<file path="config.mk">
export PLATFORM = asap7
export DESIGN_NAME = hazard_ctrl_flat
export DESIGN_NICKNAME = d
export VERILOG_FILES = /design/src/rtl/hazard_ctrl_if.sv /design/src/rtl/hazard_ctrl.sv /design/src/flat_wrapper.sv
export SDC_FILE = /design/constraint.sdc
export NUM_CORES = 1
export LEC_CHECK = 0
export BUFFER_PORTS_ARGS = -buffer_cell BUFx2_ASAP7_75t_R
export CAP_MARGIN = 0
export CORE_MARGIN = 2
export CORE_UTILIZATION = 45
export CORNER = TC
export DETAILED_ROUTE_END_ITERATION = 16
export PLACE_DENSITY = 0.81
export SLEW_MARGIN = 20
export SYNTH_ARGS = -nofsm -noshare
export SYNTH_HDL_FRONTEND = slang
export SYNTH_SLANG_ARGS = --single-unit
</file>
<file path="constraint.sdc">
# times in ps, capacitances in fF
create_clock -name clk -period 730 [get_ports clk]
set_input_delay 109.5 -clock clk [delete_from_list [all_inputs] [get_ports clk]]
set_output_delay 109.5 -clock clk [all_outputs]
set_load 2 [all_outputs]
</file>
<file path="src/rtl/hazard_ctrl_if.sv">
// Pipeline-side bundle of the hazard controller: register ids, stage flags,
// memory handshake, and the stall/flush/forward controls plus counters.
interface hazard_ctrl_if #(
  parameter int CW = 16
);
  logic [4:0]    rs1D, rs2D;
  logic [4:0]    rs1E, rs2E, rdE;
  logic          loadE;
  logic          pcSrcE;
  logic [4:0]    rdM, rdW;
  logic          regWriteM, regWriteW;
  logic          memReqM, memReadyM;
  logic          clrCnt;
  logic          stallF, stallD, stallE, stallM;
  logic          flushD, flushE, flushW;
  logic [1:0]    forwardAE, forwardBE;
  logic          memTimeout;
  logic [CW-1:0] stallCnt, flushCnt;

  modport master (
    output rs1D, rs2D, rs1E, rs2E, rdE, loadE, pcSrcE, rdM, rdW,
           regWriteM, regWriteW, memReqM, memReadyM, clrCnt,
    input  stallF, stallD, stallE, stallM, flushD, flushE, flushW,
           forwardAE, forwardBE, memTimeout, stallCnt, flushCnt
  );

  modport slave (
    input  rs1D, rs2D, rs1E, rs2E, rdE, loadE, pcSrcE, rdM, rdW,
           regWriteM, regWriteW, memReqM, memReadyM, clrCnt,
    output stallF, stallD, stallE, stallM, flushD, flushE, flushW,
           forwardAE, forwardBE, memTimeout, stallCnt, flushCnt
  );
endinterface

</file>
<file path="src/rtl/hazard_ctrl.sv">
// Hazard/stall controller for the five-stage core: forwarding, load-use and
// branch bubbles, memory-wait sequencing with timeout, saturating counters.
module hazard_ctrl #(
  parameter int TIMEOUT = 16,
  parameter int CW      = 16  // must match the CW of the connected interface
) (
  input  logic        clk,
  input  logic        reset_n,
  hazard_ctrl_if.slave bus
);
  localparam int WW = $clog2(TIMEOUT) + 1;
  localparam logic [WW-1:0] WLAST = WW'(TIMEOUT - 1);

  typedef enum logic {S_RUN = 1'b0, S_WAIT = 1'b1} state_e;

  state_e        state_q, state_d;
  logic [WW-1:0] wcnt_q, wcnt_d;
  logic [CW-1:0] stall_cnt_q, stall_cnt_d;
  logic [CW-1:0] flush_cnt_q, flush_cnt_d;

  logic       lw_stall_s, mem_pend_s, abort_s, mem_stall_s;
  logic       stall_fd_s, flush_d_s, flush_e_s;
  logic [1:0] fwd_a_s, fwd_b_s;

  // M-stage result wins over W-stage since it is the younger write.
  function automatic logic [1:0] fwd_sel(input logic [4:0] src, input logic [4:0] rd_m,
                                         input logic wr_m, input logic [4:0] rd_w,
                                         input logic wr_w);
    logic [1:0] sel;
    if (wr_m && (rd_m != 5'd0) && (rd_m == src)) begin
      sel = 2'b10;
    end else if (wr_w && (rd_w != 5'd0) && (rd_w == src)) begin
      sel = 2'b01;
    end else begin
      sel = 2'b00;
    end
    return sel;
  endfunction

  // Hazard detection and stage controls.
  always_comb begin
    lw_stall_s  = bus.loadE && (bus.rdE != 5'd0) &&
                  ((bus.rdE == bus.rs1D) || (bus.rdE == bus.rs2D));
    mem_pend_s  = bus.memReqM && !bus.memReadyM;
    abort_s     = (state_q == S_WAIT) && (wcnt_q == WLAST) && mem_pend_s;
    mem_stall_s = mem_pend_s && !abort_s;
    stall_fd_s  = reset_n && (lw_stall_s || mem_stall_s);
    flush_d_s   = reset_n && bus.pcSrcE && !mem_stall_s;
    flush_e_s   = reset_n && (lw_stall_s || bus.pcSrcE) && !mem_stall_s;
    fwd_a_s     = 2'b00;
    fwd_b_s     = 2'b00;
    if (reset_n) begin
      fwd_a_s = fwd_sel(bus.rs1E, bus.rdM, bus.regWriteM, bus.rdW, bus.regWriteW);
      fwd_b_s = fwd_sel(bus.rs2E, bus.rdM, bus.regWriteM, bus.rdW, bus.regWriteW);
    end else begin
      fwd_a_s = 2'b00;
      fwd_b_s = 2'b00;
    end
  end

  assign bus.stallF     = stall_fd_s;
  assign bus.stallD     = stall_fd_s;
  assign bus.stallE     = reset_n && mem_stall_s;
  assign bus.stallM     = reset_n && mem_stall_s;
  assign bus.flushW     = reset_n && mem_stall_s;
  assign bus.flushD     = flush_d_s;
  assign bus.flushE     = flush_e_s;
  assign bus.forwardAE  = fwd_a_s;
  assign bus.forwardBE  = fwd_b_s;
  assign bus.memTimeout = reset_n && abort_s;
  assign bus.stallCnt   = stall_cnt_q;
  assign bus.flushCnt   = flush_cnt_q;

  // Memory-wait FSM next state and saturating counter updates.
  always_comb begin
    state_d     = state_q;
    wcnt_d      = wcnt_q;
    stall_cnt_d = stall_cnt_q;
    flush_cnt_d = flush_cnt_q;
    case (state_q)
      S_RUN: begin
        if (mem_pend_s) begin
          state_d = S_WAIT;
          wcnt_d  = WW'(1);
        end else begin
          state_d = S_RUN;
          wcnt_d  = '0;
        end
      end
      S_WAIT: begin
        if (!mem_pend_s || abort_s) begin
          state_d = S_RUN;
          wcnt_d  = '0;
        end else begin
          state_d = S_WAIT;
          wcnt_d  = wcnt_q + WW'(1);
        end
      end
      default: begin
        state_d = S_RUN;
        wcnt_d  = '0;
      end
    endcase

    if (bus.clrCnt) begin
      stall_cnt_d = '0;
      flush_cnt_d = '0;
    end else begin
      stall_cnt_d = (stall_fd_s && !(&stall_cnt_q)) ? stall_cnt_q + CW'(1) : stall_cnt_q;
      flush_cnt_d = (flush_d_s && !(&flush_cnt_q)) ? flush_cnt_q + CW'(1) : flush_cnt_q;
    end
  end

  // State and counter registers.
  always_ff @(posedge clk or negedge reset_n) begin
    if (!reset_n) begin
      state_q     <= S_RUN;
      wcnt_q      <= '0;
      stall_cnt_q <= '0;
      flush_cnt_q <= '0;
    end else begin
      state_q     <= state_d;
      wcnt_q      <= wcnt_d;
      stall_cnt_q <= stall_cnt_d;
      flush_cnt_q <= flush_cnt_d;
    end
  end
endmodule

</file>
<file path="src/flat_wrapper.sv">
// flat-port wrapper written by rule: the top's interface ports become plain ports
module hazard_ctrl_flat 
#(
  parameter int TIMEOUT = 16,
  parameter int CW      = 16                                                 
)
  (clk, reset_n, bus_rs1D, bus_rs2D, bus_rs1E, bus_rs2E, bus_rdE, bus_loadE, bus_pcSrcE, bus_rdM, bus_rdW, bus_regWriteM, bus_regWriteW, bus_memReqM, bus_memReadyM, bus_clrCnt, bus_stallF, bus_stallD, bus_stallE, bus_stallM, bus_flushD, bus_flushE, bus_flushW, bus_forwardAE, bus_forwardBE, bus_memTimeout, bus_stallCnt, bus_flushCnt);
  hazard_ctrl_if #(.CW(CW)) bus_i ();
  input  logic clk;
  input  logic reset_n;
  input wire logic [$bits(bus_i.rs1D)-1:0] bus_rs1D;
  input wire logic [$bits(bus_i.rs2D)-1:0] bus_rs2D;
  input wire logic [$bits(bus_i.rs1E)-1:0] bus_rs1E;
  input wire logic [$bits(bus_i.rs2E)-1:0] bus_rs2E;
  input wire logic [$bits(bus_i.rdE)-1:0] bus_rdE;
  input wire logic [$bits(bus_i.loadE)-1:0] bus_loadE;
  input wire logic [$bits(bus_i.pcSrcE)-1:0] bus_pcSrcE;
  input wire logic [$bits(bus_i.rdM)-1:0] bus_rdM;
  input wire logic [$bits(bus_i.rdW)-1:0] bus_rdW;
  input wire logic [$bits(bus_i.regWriteM)-1:0] bus_regWriteM;
  input wire logic [$bits(bus_i.regWriteW)-1:0] bus_regWriteW;
  input wire logic [$bits(bus_i.memReqM)-1:0] bus_memReqM;
  input wire logic [$bits(bus_i.memReadyM)-1:0] bus_memReadyM;
  input wire logic [$bits(bus_i.clrCnt)-1:0] bus_clrCnt;
  output wire logic [$bits(bus_i.stallF)-1:0] bus_stallF;
  output wire logic [$bits(bus_i.stallD)-1:0] bus_stallD;
  output wire logic [$bits(bus_i.stallE)-1:0] bus_stallE;
  output wire logic [$bits(bus_i.stallM)-1:0] bus_stallM;
  output wire logic [$bits(bus_i.flushD)-1:0] bus_flushD;
  output wire logic [$bits(bus_i.flushE)-1:0] bus_flushE;
  output wire logic [$bits(bus_i.flushW)-1:0] bus_flushW;
  output wire logic [$bits(bus_i.forwardAE)-1:0] bus_forwardAE;
  output wire logic [$bits(bus_i.forwardBE)-1:0] bus_forwardBE;
  output wire logic [$bits(bus_i.memTimeout)-1:0] bus_memTimeout;
  output wire logic [$bits(bus_i.stallCnt)-1:0] bus_stallCnt;
  output wire logic [$bits(bus_i.flushCnt)-1:0] bus_flushCnt;
  assign bus_i.rs1D = bus_rs1D;
  assign bus_i.rs2D = bus_rs2D;
  assign bus_i.rs1E = bus_rs1E;
  assign bus_i.rs2E = bus_rs2E;
  assign bus_i.rdE = bus_rdE;
  assign bus_i.loadE = bus_loadE;
  assign bus_i.pcSrcE = bus_pcSrcE;
  assign bus_i.rdM = bus_rdM;
  assign bus_i.rdW = bus_rdW;
  assign bus_i.regWriteM = bus_regWriteM;
  assign bus_i.regWriteW = bus_regWriteW;
  assign bus_i.memReqM = bus_memReqM;
  assign bus_i.memReadyM = bus_memReadyM;
  assign bus_i.clrCnt = bus_clrCnt;
  assign bus_stallF = bus_i.stallF;
  assign bus_stallD = bus_i.stallD;
  assign bus_stallE = bus_i.stallE;
  assign bus_stallM = bus_i.stallM;
  assign bus_flushD = bus_i.flushD;
  assign bus_flushE = bus_i.flushE;
  assign bus_flushW = bus_i.flushW;
  assign bus_forwardAE = bus_i.forwardAE;
  assign bus_forwardBE = bus_i.forwardBE;
  assign bus_memTimeout = bus_i.memTimeout;
  assign bus_stallCnt = bus_i.stallCnt;
  assign bus_flushCnt = bus_i.flushCnt;
  hazard_ctrl #(.TIMEOUT(TIMEOUT), .CW(CW)) u_core (.clk(clk), .reset_n(reset_n), .bus(bus_i));
endmodule
</file>
---- After elaboration in Yosys (flattened, before gate mapping) ----
Index checks and enable logic that the tools add are counted.
storage, ports and cells
  flip-flop bits (word level) ............. 38
  input port bits ......................... 44
  output and inout port bits .............. 44
  word-level logic and storage cells ...... 69
cells by class
  $add $sub $neg .......................... 3
  equality and inequality tests ........... 7
  mux-type cells .......................... 16
  bitwise logic cells ..................... 1
  reduce and logical (&&, ||, !) cells .... 38
operators with widths
  operator                                                               number
  16-bit 2-to-1 mux                                                      4
  16-bit by 1-bit adder with 16-bit output, second input constant        2
  16-bit AND reduction                                                   2
  5-bit equality test                                                    6
  1-bit logical AND                                                      21
  5-bit nonzero test                                                     3
  5-bit case mux with 2 select lines                                     1
  2-bit 2-to-1 mux                                                       4
  1-bit zero test                                                        6
  5-bit by 1-bit adder with 5-bit output, second input constant          1
  5-bit by 4-bit equality test with 1-bit output, second input constant  1
  1-bit 2-to-1 mux                                                       5
  5-bit 2-to-1 mux                                                       1
  1-bit logical OR                                                       4
  2-bit nonzero test                                                     2
  1-bit case mux with 2 select lines                                     1
  1-bit inverter                                                         1

---- Logic depth before layout (Yosys ltp) ----
Gate-level depths: netlist of the first run.
  word-level depth ........................ 10
  mapped depth ............................ 7
  depth with buffers taken out ............ 6

---- Worst setup path before layout of the first run ----
No wires, ideal clock.
  path type ............................... in2out
  start ................................... in bus_rs2D[4]
  end ..................................... out bus_stallF
  arrival time ............................ 288.5 ps
  required time ........................... 620.5 ps
  setup slack ............................. 332.0 ps
  stages on the path ...................... 6
  buffers on the path ..................... 1
  cells stage by stage .................... XOR2x2 -> OR5x1 -> AO21x1 -> AO21x1 -> INVx1 -> BUFx2
between the ends
  cells in the longest elaborated chain, start to end .. 5
RTL lines
  what                 line                text
  start: declaration   flat_wrapper.sv:12  input wire logic [$bits(bus_i.rs2D)-1:0] bus_rs2D;
  5-bit equality test  hazard_ctrl.sv:43   ((bus.rdE == bus.rs1D) || (bus.rdE == bus.rs2D));
  1-bit logical OR     hazard_ctrl.sv:43
  1-bit logical AND    hazard_ctrl.sv:42   lw_stall_s = bus.loadE && (bus.rdE != 5'd0) &&
  1-bit logical OR     hazard_ctrl.sv:47   stall_fd_s = reset_n && (lw_stall_s || mem_stall_s);
  1-bit logical AND    hazard_ctrl.sv:47
  end: declaration     flat_wrapper.sv:25  output wire logic [$bits(bus_i.stallF)-1:0] bus_stallF;
Every way passes these cells.

---- Worst setup path in the final report of the first run ----
  start ................................... reg u_core.wcnt_q[1]
  end ..................................... out bus_stallD
between the ends
  cells in the longest elaborated chain, start to end .. 7
RTL lines
  what                                            line                text
  start: declaration                              hazard_ctrl.sv:17   logic [WW-1:0] wcnt_q, wcnt_d;
  start signal: assignment                        hazard_ctrl.sv:123  wcnt_q <= wcnt_d;
  5-bit by 4-bit equality test with 1-bit output  hazard_ctrl.sv:45   abort_s = (state_q == S_WAIT) && (wcnt_q == WLAST) && mem_pend_s;
  1-bit logical AND (2 in a row)                  hazard_ctrl.sv:45
  1-bit zero test                                 hazard_ctrl.sv:46   mem_stall_s = mem_pend_s && !abort_s;
  1-bit logical AND                               hazard_ctrl.sv:46
  1-bit logical OR                                hazard_ctrl.sv:47
  1-bit logical AND                               hazard_ctrl.sv:47
  end: declaration                                flat_wrapper.sv:26  output wire logic [$bits(bus_i.stallD)-1:0] bus_stallD;
Every way passes these cells.

==> impl_metrics.py, run 1 <==
metrics = {
    "synth": {
        "netlist_instances": 272,
        "ys_seq_elements": 38,
        "ys_types": 30,
        "synth_warnings": 1,
        "netlist_area_sq_um": 37.6,
        "ys_seq_area_share_pct": 38.3,
        "syn-mean-instance-area_sq_um": 0.138,
    },
    "detailed_routing": {
        "dr_total_vias": 2875,
        "firstDrtPassIters": 3,
        "drt-total-wl_um": 876,
        "drt_iter0_markers": 68,
        "wl_per_cell_um": 1.91,
        "drcViolationCount": 0,
        "ant_nets": 0,
        "drt-vias-per-instance": 6.26,
    },
    "global_routing": {
        "grt_pass1_wl_um": 1400,
        "grt_start_max_net_pins": 30,
        "grt_pass1_vias": 2837,
        "grt_overflow": 0,
        "grt_usage_pct": 6.09,
    },
    "clocking": {
        "htree_levels": 2,
        "clk_pin_slew_ps": 33,
        "cts_sinks": 38,
        "clock_latency_ps": 52,
        "postCtsHoldBufs": 0,
        "post-cts-setup-buffers": 0,
        "numCtsBuffers": 5,
        "cts_root_buf": "BUFx2",
        "tritoncts": "built",
        "cts_resized": 0,
        "clockBufferDepth": 2,
    },
    "final_layout": {
        "antenna_cells": 0,
        "area_delta_synth_final_pct": 25.7,
        "final_cell_mix": "92 x BUFx2, 43 x INVx1, 38 x DFFASRHQNx1, 38 x TIEHIx1, 22 x AND3x1",
        "nFillCells": 423,
        "nNetsFinal": 438,
        "design_area_sq_um": 47.3,
        "drive_above_1_share_pct": 40.2,
        "layout_commonest_cell": "BUFx2",
        "final_cells": 459,
    },
    "setup_path": {
        "endpoint_kind": "output port",
        "reg2regPathDepth": 6,
        "start_kind": "flip-flop",
        "required_ps": 621,
        "crit_type": "reg -> out",
        "cp_max_fo": 4,
        "cp.arrival_ps": 326,
    },
    "place": {
        "placed_area_sq_um": 46.8,
        "hpwl_um": 732,
        "gp_congestion": 0.544,
        "pre_cts_ws_ps": 308,
        "placed_cells": 453,
        "io_buffer_count": 87,
    },
    "power_and_ir_drop": {
        "power_frac_seq_pct": 39.5,
        "combinationalPowerShare_pct": 26.5,
        "switchingPower_uw": 31.0,
        "ir_drop_uv": 653,
        "p_per_area_nw_per_um2": 1870,
        "power.share.clock_pct": 34.1,
        "leakagePower_uw": 0.0342,
        "p_int_uw": 57.6,
        "swShare_pct": 34.9,
    },
    "floorplanning": {
        "initial_core_util_pct": 46.5,
        "rows": 33,
        "dieWidth_um": 13.1,
        "coreArea_sq_um": 80.8,
        "num_io_pins": 88,
        "die_h_um": 13.1,
        "fp.dieArea_sq_um": 173,
    },
    "sta": {
        "tightestPinTransition_ps": 176,
        "timing.fmax_mhz": 2290,
        "rsz0062_at_grt": "no",
        "hold_violations": 0,
        "finalSetupViolCount": 0,
        "final_max_slew_viol_count": 0,
        "period_needed_ps": 436,
        "worst_slack_ps": 294,
        "slew_headroom_pct": 44.9,
        "holdWs_ps": 63.7,
        "clock_skew_ps": 5.64,
        "fin_crit_sh_pct": 59.7,
        "fin_tns_setup_ps": 0,
    },
    "worst_hold_path": {
        "hold_depth": 1,
        "hold_path_class": "reg -> reg",
    },
    "run": {
        "drv_cap": 0,
    },
    "run_status": {
        "status": "finished, final reports clean",
    },
}
==> cells in the mapped netlist <==
cell         number  area share (%)
INVx1            43             5.0
DFFASRHQNx1      38              38
AND3x1           22             5.1
NAND2x1          18             4.2
XNOR2x2          18             7.7
XOR2x2           16             6.8
OR4x1            14             3.8
OR3x1            13             3.0
OR5x1            12             3.7
AO21x1           11             2.6
AND2x2            7             1.6
BUFx2             7             1.4
OA211x2           7             2.2
NOR2x1            6             1.4
OAI21x1           6             1.9
AOI21x1           4             1.2
OA21x2            4             1.1
OR2x2             4            0.93
AND4x1            3            0.81
AND5x1            3            0.93
AOI211x1          3             1.4
AND3x2            2            0.54
AO31x2            2             1.2
BUFx3             2            0.47
NAND2x2           2            0.78
AO21x2            1            0.27
BUFx6f            1            0.39
NOR3x1            1            0.43
NOR3x2            1            0.78
TIEHIx1           1            0.12
==> worst max-delay path, cell delays in order (launching register included) <==
cell         delay (ps)
DFFASRHQNx1          80
OR4x1                53
OR3x1                41
NAND2x1              25
AO21x1               32
INVx1                16
BUFx2                25
==> layer usage <==
metal	vias up	track usage, %	wire length [um]
M7	-	0	0
M6	0	0	0
M5	0	1.64	26
M4	30	5.13	155
M3	194	11.6	407
M2	1519	11.6	288
M1	1132	-	-
==> final cells by class <==
cell class	instances	area [sq um]	area share, %
Tie cell	38	1.66	3.51
Clock buffer	6	0.539	1.14
Sequential cell	38	14.4	30.5
Tap cell	66	1.92	4.07
Inverter	43	1.88	3.98
Timing Repair Buffer	88	6.43	13.6
Multi-Input combinational cell	180	20.5	43.2
==> per-stage QoR <==
step                power [uW]  utilization (%)
global route              92.1             58.5
detailed placement        59.7             57.8
floorplan                 51.5                -
finish                    88.7             58.5
global placement          59.4             57.8
CTS                       89.2             58.5
==> final timing paths <==
kind                                        start                       to  slack [ps]
min in group asynchronous                 reset_n  u_core.bus.flushCnt[13]          70
max reg2reg                u_core.bus.stallCnt[0]  u_core.bus.stallCnt[12]         363
min reg2reg                u_core.bus.stallCnt[9]   u_core.bus.stallCnt[9]          64
max                              u_core.wcnt_q[1]               bus_stallD         294
max in group asynchronous                 reset_n  u_core.bus.stallCnt[13]         571
min                        u_core.bus.stallCnt[9]   u_core.bus.stallCnt[9]          64
==> cell families after synthesis <==
logic type | count (synthesis) | synth area share (%)
AND/OR/NAND/NOR | 108 | 28.1
buffers and inverters | 53 | 7.21
AO/OA/AOI/OAI | 38 | 11.8
flip-flops | 38 | 38.3
XOR/XNOR | 34 | 14.5
other | 1 | 0.116
==> power by group through the flow <==
stage,Clock (uW),Sequential [uW],Combinational (uW)
6_report,30.2,35.0,23.5
2_1_floorplan,0,36.1,15.4
3_3_place_gp,0,36.2,23.2
3_5_place_dp,0,36.2,23.5
4_1_cts,30.7,35.0,23.5
5_1_grt,32.4,35.0,24.7
==> flip-flops by register name, summed over array words and instances, names as in the netlist <==
| signal | flops |
|---|---|
| u_core.state_q | 1 |
| u_core.bus.flushCnt | 16 |
| u_core.bus.stallCnt | 16 |
| u_core.wcnt_q | 5 |
Note: power is estimated with default switching activity, not from simulation.
==> run 2: changes to the inputs <==
--- a/config.mk
+++ b/config.mk
@@ -11,7 +11,7 @@
 export CORE_UTILIZATION = 45
 export CORNER = TC
 export DETAILED_ROUTE_END_ITERATION = 16
-export PLACE_DENSITY = 0.81
+export PLACE_DENSITY = 0.83
 export SLEW_MARGIN = 20
 export SYNTH_ARGS = -nofsm -noshare
 export SYNTH_HDL_FRONTEND = slang
==> constraint.sdc (replaced) <==
# times in ps, capacitances in fF
create_clock -name clk -period 356 [get_ports clk]
set_input_delay 53.4 -clock clk [delete_from_list [all_inputs] [get_ports clk]]
set_output_delay 53.4 -clock clk [all_outputs]
set_load 2 [all_outputs]
==> run 2 against run 1 <==
Compared with the run above:
- combinational power grew 120%
- design area grew 3.6%
- sequential share of layout area shrank 1.1 points
- power grew 120%
- non-clock buffer count grew 18
- sequential power grew 100%
- worst hold slack lost 50 ps
- die area is the same
- clock-buffer cell count is the same
- critical path type unchanged
- highest routed layer unchanged
==> impl_metrics.py, run 2 (same netlist as run 1, synthesis figures left out) <==
metrics = {
    "sta": {
        "period_needed_ps": 346,
        "slew_headroom_pct": 47.4,
        "holdWs_ps": 13.4,
        "final_max_slew_viol_count": 0,
        "hold_violations": 0,
        "timing.fmax_mhz": 2890,
        "rsz0062_at_grt": "no",
        "clock_skew_ps": 5.81,
        "fin_tns_setup_ps": 0,
        "tightestPinTransition_ps": 168,
        "fin_crit_sh_pct": 97.1,
        "finalSetupViolCount": 0,
    },
    "detailed_routing": {
        "drcViolationCount": 0,
        "drt_iter0_markers": 26,
        "wl_per_cell_um": 1.86,
        "dr_wl_m3_um": 407,
        "drt-m2-wl_um": 302,
        "ant_nets": 0,
        "drt-total-wl_um": 889,
        "routed-wl-m4_um": 150,
        "firstDrtPassIters": 3,
        "drt-vias-per-instance": 6.18,
        "dr_total_vias": 2959,
    },
    "clocking": {
        "numCtsBuffers": 5,
        "clk_pin_slew_ps": 36,
        "cts_root_buf": "BUFx2",
        "clock_latency_ps": 54,
        "cts_sinks": 38,
        "htree_levels": 2,
        "tritoncts": "built",
        "clockBufferDepth": 2,
    },
    "floorplanning": {
        "initial_core_util_pct": 46.5,
        "dieWidth_um": 13.1,
        "coreArea_sq_um": 80.8,
        "fp.dieArea_sq_um": 173,
        "rows": 33,
        "num_io_pins": 88,
        "die_h_um": 13.1,
    },
    "final_layout": {
        "final_cell_mix": "93 x BUFx2, 43 x INVx1, 38 x DFFASRHQNx1, 38 x TIEHIx1, 22 x AND3x1",
        "fin_util_pct": 60.6,
        "multi_input_comb_area_sq_um": 20.5,
        "area_delta_synth_final_pct": 30.3,
        "layout_commonest_cell": "BUFx2",
        "nFillCells": 411,
        "antenna_cells": 0,
        "final_cells": 479,
        "drive_above_1_share_pct": 43.3,
        "regArea_sq_um": 14.4,
        "nNetsFinal": 456,
    },
    "worst_hold_path": {
        "hold_path_class": "in -> async",
    },
    "setup_path": {
        "slowest_stage": "DFFASRHQNx1",
        "endpoint_kind": "output port",
        "required_ps": 303,
        "cp_max_fo": 16,
        "cp.arrival_ps": 292,
        "crit_chain": "OR4x1, OR3x1, AO21x2, INVx1, BUFx2",
        "crit_type": "reg -> out",
        "max_stage_delay_ps": 69,
        "start_kind": "flip-flop",
    },
    "place": {
        "hpwl_um": 745,
        "io_buffer_count": 87,
        "gp_congestion": 0.543,
        "placed_cells": 464,
    },
    "run_status": {
        "status": "finished, final reports clean",
    },
    "run": {
        "drv_cap": 0,
    },
    "global_routing": {
        "grt_overflow": 0,
        "grt_pass1_vias": 2851,
        "grt_usage_pct": 6.14,
        "grt_start_max_net_pins": 33,
        "grt_pass1_wl_um": 1430,
    },
    "power_and_ir_drop": {
        "leakagePower_uw": 0.0376,
        "power_uw": 191,
        "ir_drop_uv": 1190,
        "p_per_area_nw_per_um2": 3890,
    },
}
-- run 2: changes by cell type in the layout (fill, tap and decap cells not counted) --
cell    delta
BUFx3     +17
INVx3      +2
AO21x1     -1
AO21x2     +1
BUFx2      +1
-- run 2: through the flow --
stage,setup slack (ps),instance area (sq um)
3_3_place_gp,33.4,47.7
3_5_place_dp,24.4,47.7
5_1_grt,0.0936,49.0
6_report,10.3,49.0
4_1_cts,0.457,48.8
2_1_floorplan,27.8,39.2
-- run 2: layer usage --
layer	share of wire (%)	vias up	GRT usage (%)
M1	-	1170	-
M2	34	1537	11.9
M3	46	214	11.9
M4	17	38	4.70
M5	3.3	0	1.66
M6	0	0	0
M7	0	-	0
-- run 2: report_power, final --
part / internal, uW / total (uW) / leakage, uW / switching (uW)
Combinational: 26.2 / 51.6 / 0.0315 / 25.3
Clock: 26.0 / 68.5 / 0.000733 / 42.5
Sequential: 70.0 / 70.6 / 0.00539 / 0.617
-- run 2: what timing repair did --
item,CTS,global route
pin swaps,2,2
setup buffers,3,3
endpoints found under the hold margin,6,0
gates resized for setup,1,0
hold buffers,1,0
endpoints found under the setup margin,4,4
-- run 2: cell type report --
| cell class | instances | share of cell area (%) |
|---|---|---|
| clock inverter | 2 | 0.297 |
| tap | 66 | 3.93 |
| inverter | 43 | 3.84 |
| multi-input combinational | 180 | 41.8 |
| clock buffer | 6 | 1.10 |
| timing repair buffer | 106 | 16.3 |
| tie | 38 | 3.39 |
| sequential | 38 | 29.4 |
-- run 2: critical path, delay by kind of cell, from the launching register on --
kind	cells	cell delay, ps
AO/OA/AOI/OAI	1	47
buffers and inverters	2	38
flip-flops	1	69
AND/OR/NAND/NOR	2	82
-- run 2: worst paths after layout --
path                                   startpoint                       to  slack [ps]  cells past startpoint
setup / recovery                 u_core.wcnt_q[3]               bus_flushD          10                      5
hold / removal                            reset_n         u_core.wcnt_q[3]          13                      2
setup reg to reg           u_core.bus.flushCnt[4]   u_core.bus.flushCnt[6]          23                      6
hold reg to reg            u_core.bus.stallCnt[9]   u_core.bus.stallCnt[9]          64                      1
max in group asynchronous                 reset_n   u_core.bus.stallCnt[6]         248                      3
min in group clk                       bus_clrCnt  u_core.bus.flushCnt[15]          16                      2
==> run 3: changes to the inputs <==
--- a/config.mk
+++ b/config.mk
@@ -5,13 +5,13 @@
 export SDC_FILE = /design/constraint.sdc
 export NUM_CORES = 1
 export LEC_CHECK = 0
-export BUFFER_PORTS_ARGS = -buffer_cell BUFx2_ASAP7_75t_R
 export CAP_MARGIN = 0
 export CORE_MARGIN = 2
-export CORE_UTILIZATION = 45
+export CORE_UTILIZATION = 50
 export CORNER = TC
 export DETAILED_ROUTE_END_ITERATION = 16
-export PLACE_DENSITY = 0.83
+export DONT_BUFFER_PORTS = 1
+export PLACE_DENSITY = 0.79
 export SLEW_MARGIN = 20
 export SYNTH_ARGS = -nofsm -noshare
 export SYNTH_HDL_FRONTEND = slang
==> run 3 against run 2 <==
Compared with the run above:
- setup slack gained 3.9 ps
- clock-buffer cell count increased by 2
- first-iteration DRC count rose by 50%
- worst hold slack lost 1.7 ps
- register-to-register slack got worse by 6 ps
- cell count decreased by 20%
- critical path depth down 1
==> impl_metrics.py, run 3 (same netlist as run 1, synthesis figures left out) <==
metrics = {
    "detailed_routing": {
        "drt-m2-wl_um": 267,
        "drt_iter0_markers": 39,
        "wl_per_cell_um": 2.16,
        "routed-wl-m4_um": 156,
        "drt-total-wl_um": 828,
        "ant_nets": 0,
        "dr_wl_m3_um": 358,
        "drt-vias-per-instance": 7.03,
        "firstDrtPassIters": 4,
        "dr_total_vias": 2691,
        "drcViolationCount": 0,
    },
    "final_layout": {
        "drive_above_1_share_pct": 27.4,
        "nNetsFinal": 364,
        "antenna_cells": 0,
        "layout_commonest_cell": "INVx1",
        "final_cell_mix": "42 x INVx1, 38 x DFFASRHQNx1, 38 x TIEHIx1, 22 x AND3x1",
        "area_delta_synth_final_pct": 12.5,
        "fin_util_pct": 58.9,
    },
    "place": {
        "hpwl_um": 656,
        "gp_congestion": 0.549,
        "pre_cts_ws_ps": 23.5,
        "io_buffer_count": 0,
    },
    "clocking": {
        "numCtsBuffers": 5,
        "clk_pin_slew_ps": 35,
        "clockBufferDepth": 2,
        "tritoncts": "built",
        "cts_root_buf": "BUFx2",
        "cts_sinks": 38,
        "clock_latency_ps": 53,
        "htree_levels": 2,
    },
    "setup_path": {
        "reg2reg_slack_ps": 17,
        "crit_type": "reg -> out",
        "endpoint_kind": "output port",
        "path_buf_inv": 1,
        "required_ps": 303,
        "start_kind": "flip-flop",
        "cp.arrival_ps": 288,
        "critical_path.startpoint": "u_core.wcnt_q[0]",
        "max_stage_delay_ps": 67,
        "slowest_stage": "DFFASRHQNx1",
        "r2r-end": "u_core.bus.stallCnt[0]",
        "path_delay_family": "simple AND/OR/NAND/NOR gates",
        "reg2regPathDepth": 6,
        "cp_max_fo": 16,
        "reg2reg_from": "u_core.bus.stallCnt[11]",
        "crit_chain": "OR4x1, OR3x1, AO21x2, INVx1",
    },
    "worst_hold_path": {
        "hold-path-endpoint": "u_core.bus.flushCnt[15]",
        "hold_depth": 2,
        "hold_path_class": "in -> reg",
        "hold_start": "bus_clrCnt",
    },
    "sta": {
        "fin_tns_setup_ps": 0,
        "timing.fmax_mhz": 2930,
        "tightestPinTransition_ps": 175,
        "final_max_slew_viol_count": 0,
        "holdWs_ps": 11.7,
        "slew_headroom_pct": 45.4,
        "finalSetupViolCount": 0,
        "fin_crit_sh_pct": 96.0,
        "clock_skew_ps": 5.01,
        "hold_violations": 0,
        "period_needed_ps": 342,
        "worst_slack_ps": 14.2,
        "rsz0062_at_grt": "no",
    },
    "global_routing": {
        "grt.busiest_layer": "M2",
        "grt_overflow": 0,
        "grt_start_max_net_pins": 39,
        "m2_usage_pct": 12.1,
        "grt_pass1_vias": 2499,
        "grtUsagem4_pct": 5.49,
        "grt_pass1_wl_um": 1290,
        "grt_usage_pct": 6.20,
        "m3_usage_pct": 10.9,
    },
    "floorplanning": {
        "dieWidth_um": 12.7,
        "die_h_um": 12.7,
        "num_io_pins": 88,
        "fp.dieArea_sq_um": 161,
        "initial_core_util_pct": 52.3,
        "rows": 31,
        "coreArea_sq_um": 71.9,
    },
    "power_and_ir_drop": {
        "power_uw": 190,
        "ir_drop_uv": 2030,
        "p_per_area_nw_per_um2": 4480,
        "leakagePower_uw": 0.0285,
    },
    "run": {
        "drv_cap": 0,
    },
    "run_status": {
        "status": "finished, final reports clean",
    },
}
-- run 3: cell count changes in the layout (fill, tap and decap cells not counted), sizes merged --
| cell | previous run | this run |
|---|---|---|
| BUF | 112 | 22 |
| INV | 45 | 43 |
-- run 3: report_power, final --
part           total [uW]  leakage [uW]  switching, uW  internal (uW)
registers            70.6       0.00539          0.568           70.0
logic                36.4        0.0220           18.3           18.1
clock network        82.5       0.00106           40.1           42.4
total                 190        0.0285           58.9            131
-- run 3: worst register-to-register path, stage by stage (launching register included) --
cell         delay [ps]
DFFASRHQNx1          77
OR4x1                52
OR5x1                53
OAI21x1              20
AOI21x1              52
NAND2x2              35
AND3x2               32
-- run 3: worst max-delay path by stage --
| stage | to | slack [ps] | cells after the start |
|---|---|---|---|
| 3_3_place_gp | u_core.bus.flushCnt[6] | 24 | 6 |
| 3_5_place_dp | u_core.bus.stallCnt[0] | 23 | 6 |
| 4_1_cts | bus_stallF | 4 | 5 |
| 2_1_floorplan | u_core.bus.stallCnt[0] | 28 | 7 |
| 5_1_grt | bus_flushD | 3 | 4 |
| 6_report | bus_flushD | 14 | 4 |
-- run 3: what timing repair did --
action | 4_1_cts | 5_1_grt
gates resized for setup | 1 | 1
endpoints found under the hold margin | 42 | 2
hold buffers | 2 | 1
setup buffers | 1 | 0
endpoints found under the setup margin | 2 | 2
-- run 3: through the flow --
stage / instance area (sq um) / instances
after floorplan: 39.2 / 309
after global routing: 42.3 / 383
final: 42.3 / 383
after global placement: 41.1 / 371
after detailed placement: 41.1 / 371
after CTS: 42.2 / 382
-- run 3: area by class of cell --
class	instances	area [sq um]
clock buffers	8	0.889
fillers	409	29.6
inverters	43	1.90
multi-input cells	180	20.5
flip-flops and latches	38	14.4
well taps	62	1.81
tie cells	38	1.66
repair buffers	14	1.18
-- run 3: routing by layer --
metal	vias up	part of all wire (%)
M4	46	19
M7	-	0
M6	0	0
M2	1445	32
M3	214	43
M5	0	5.4
M1	986	-
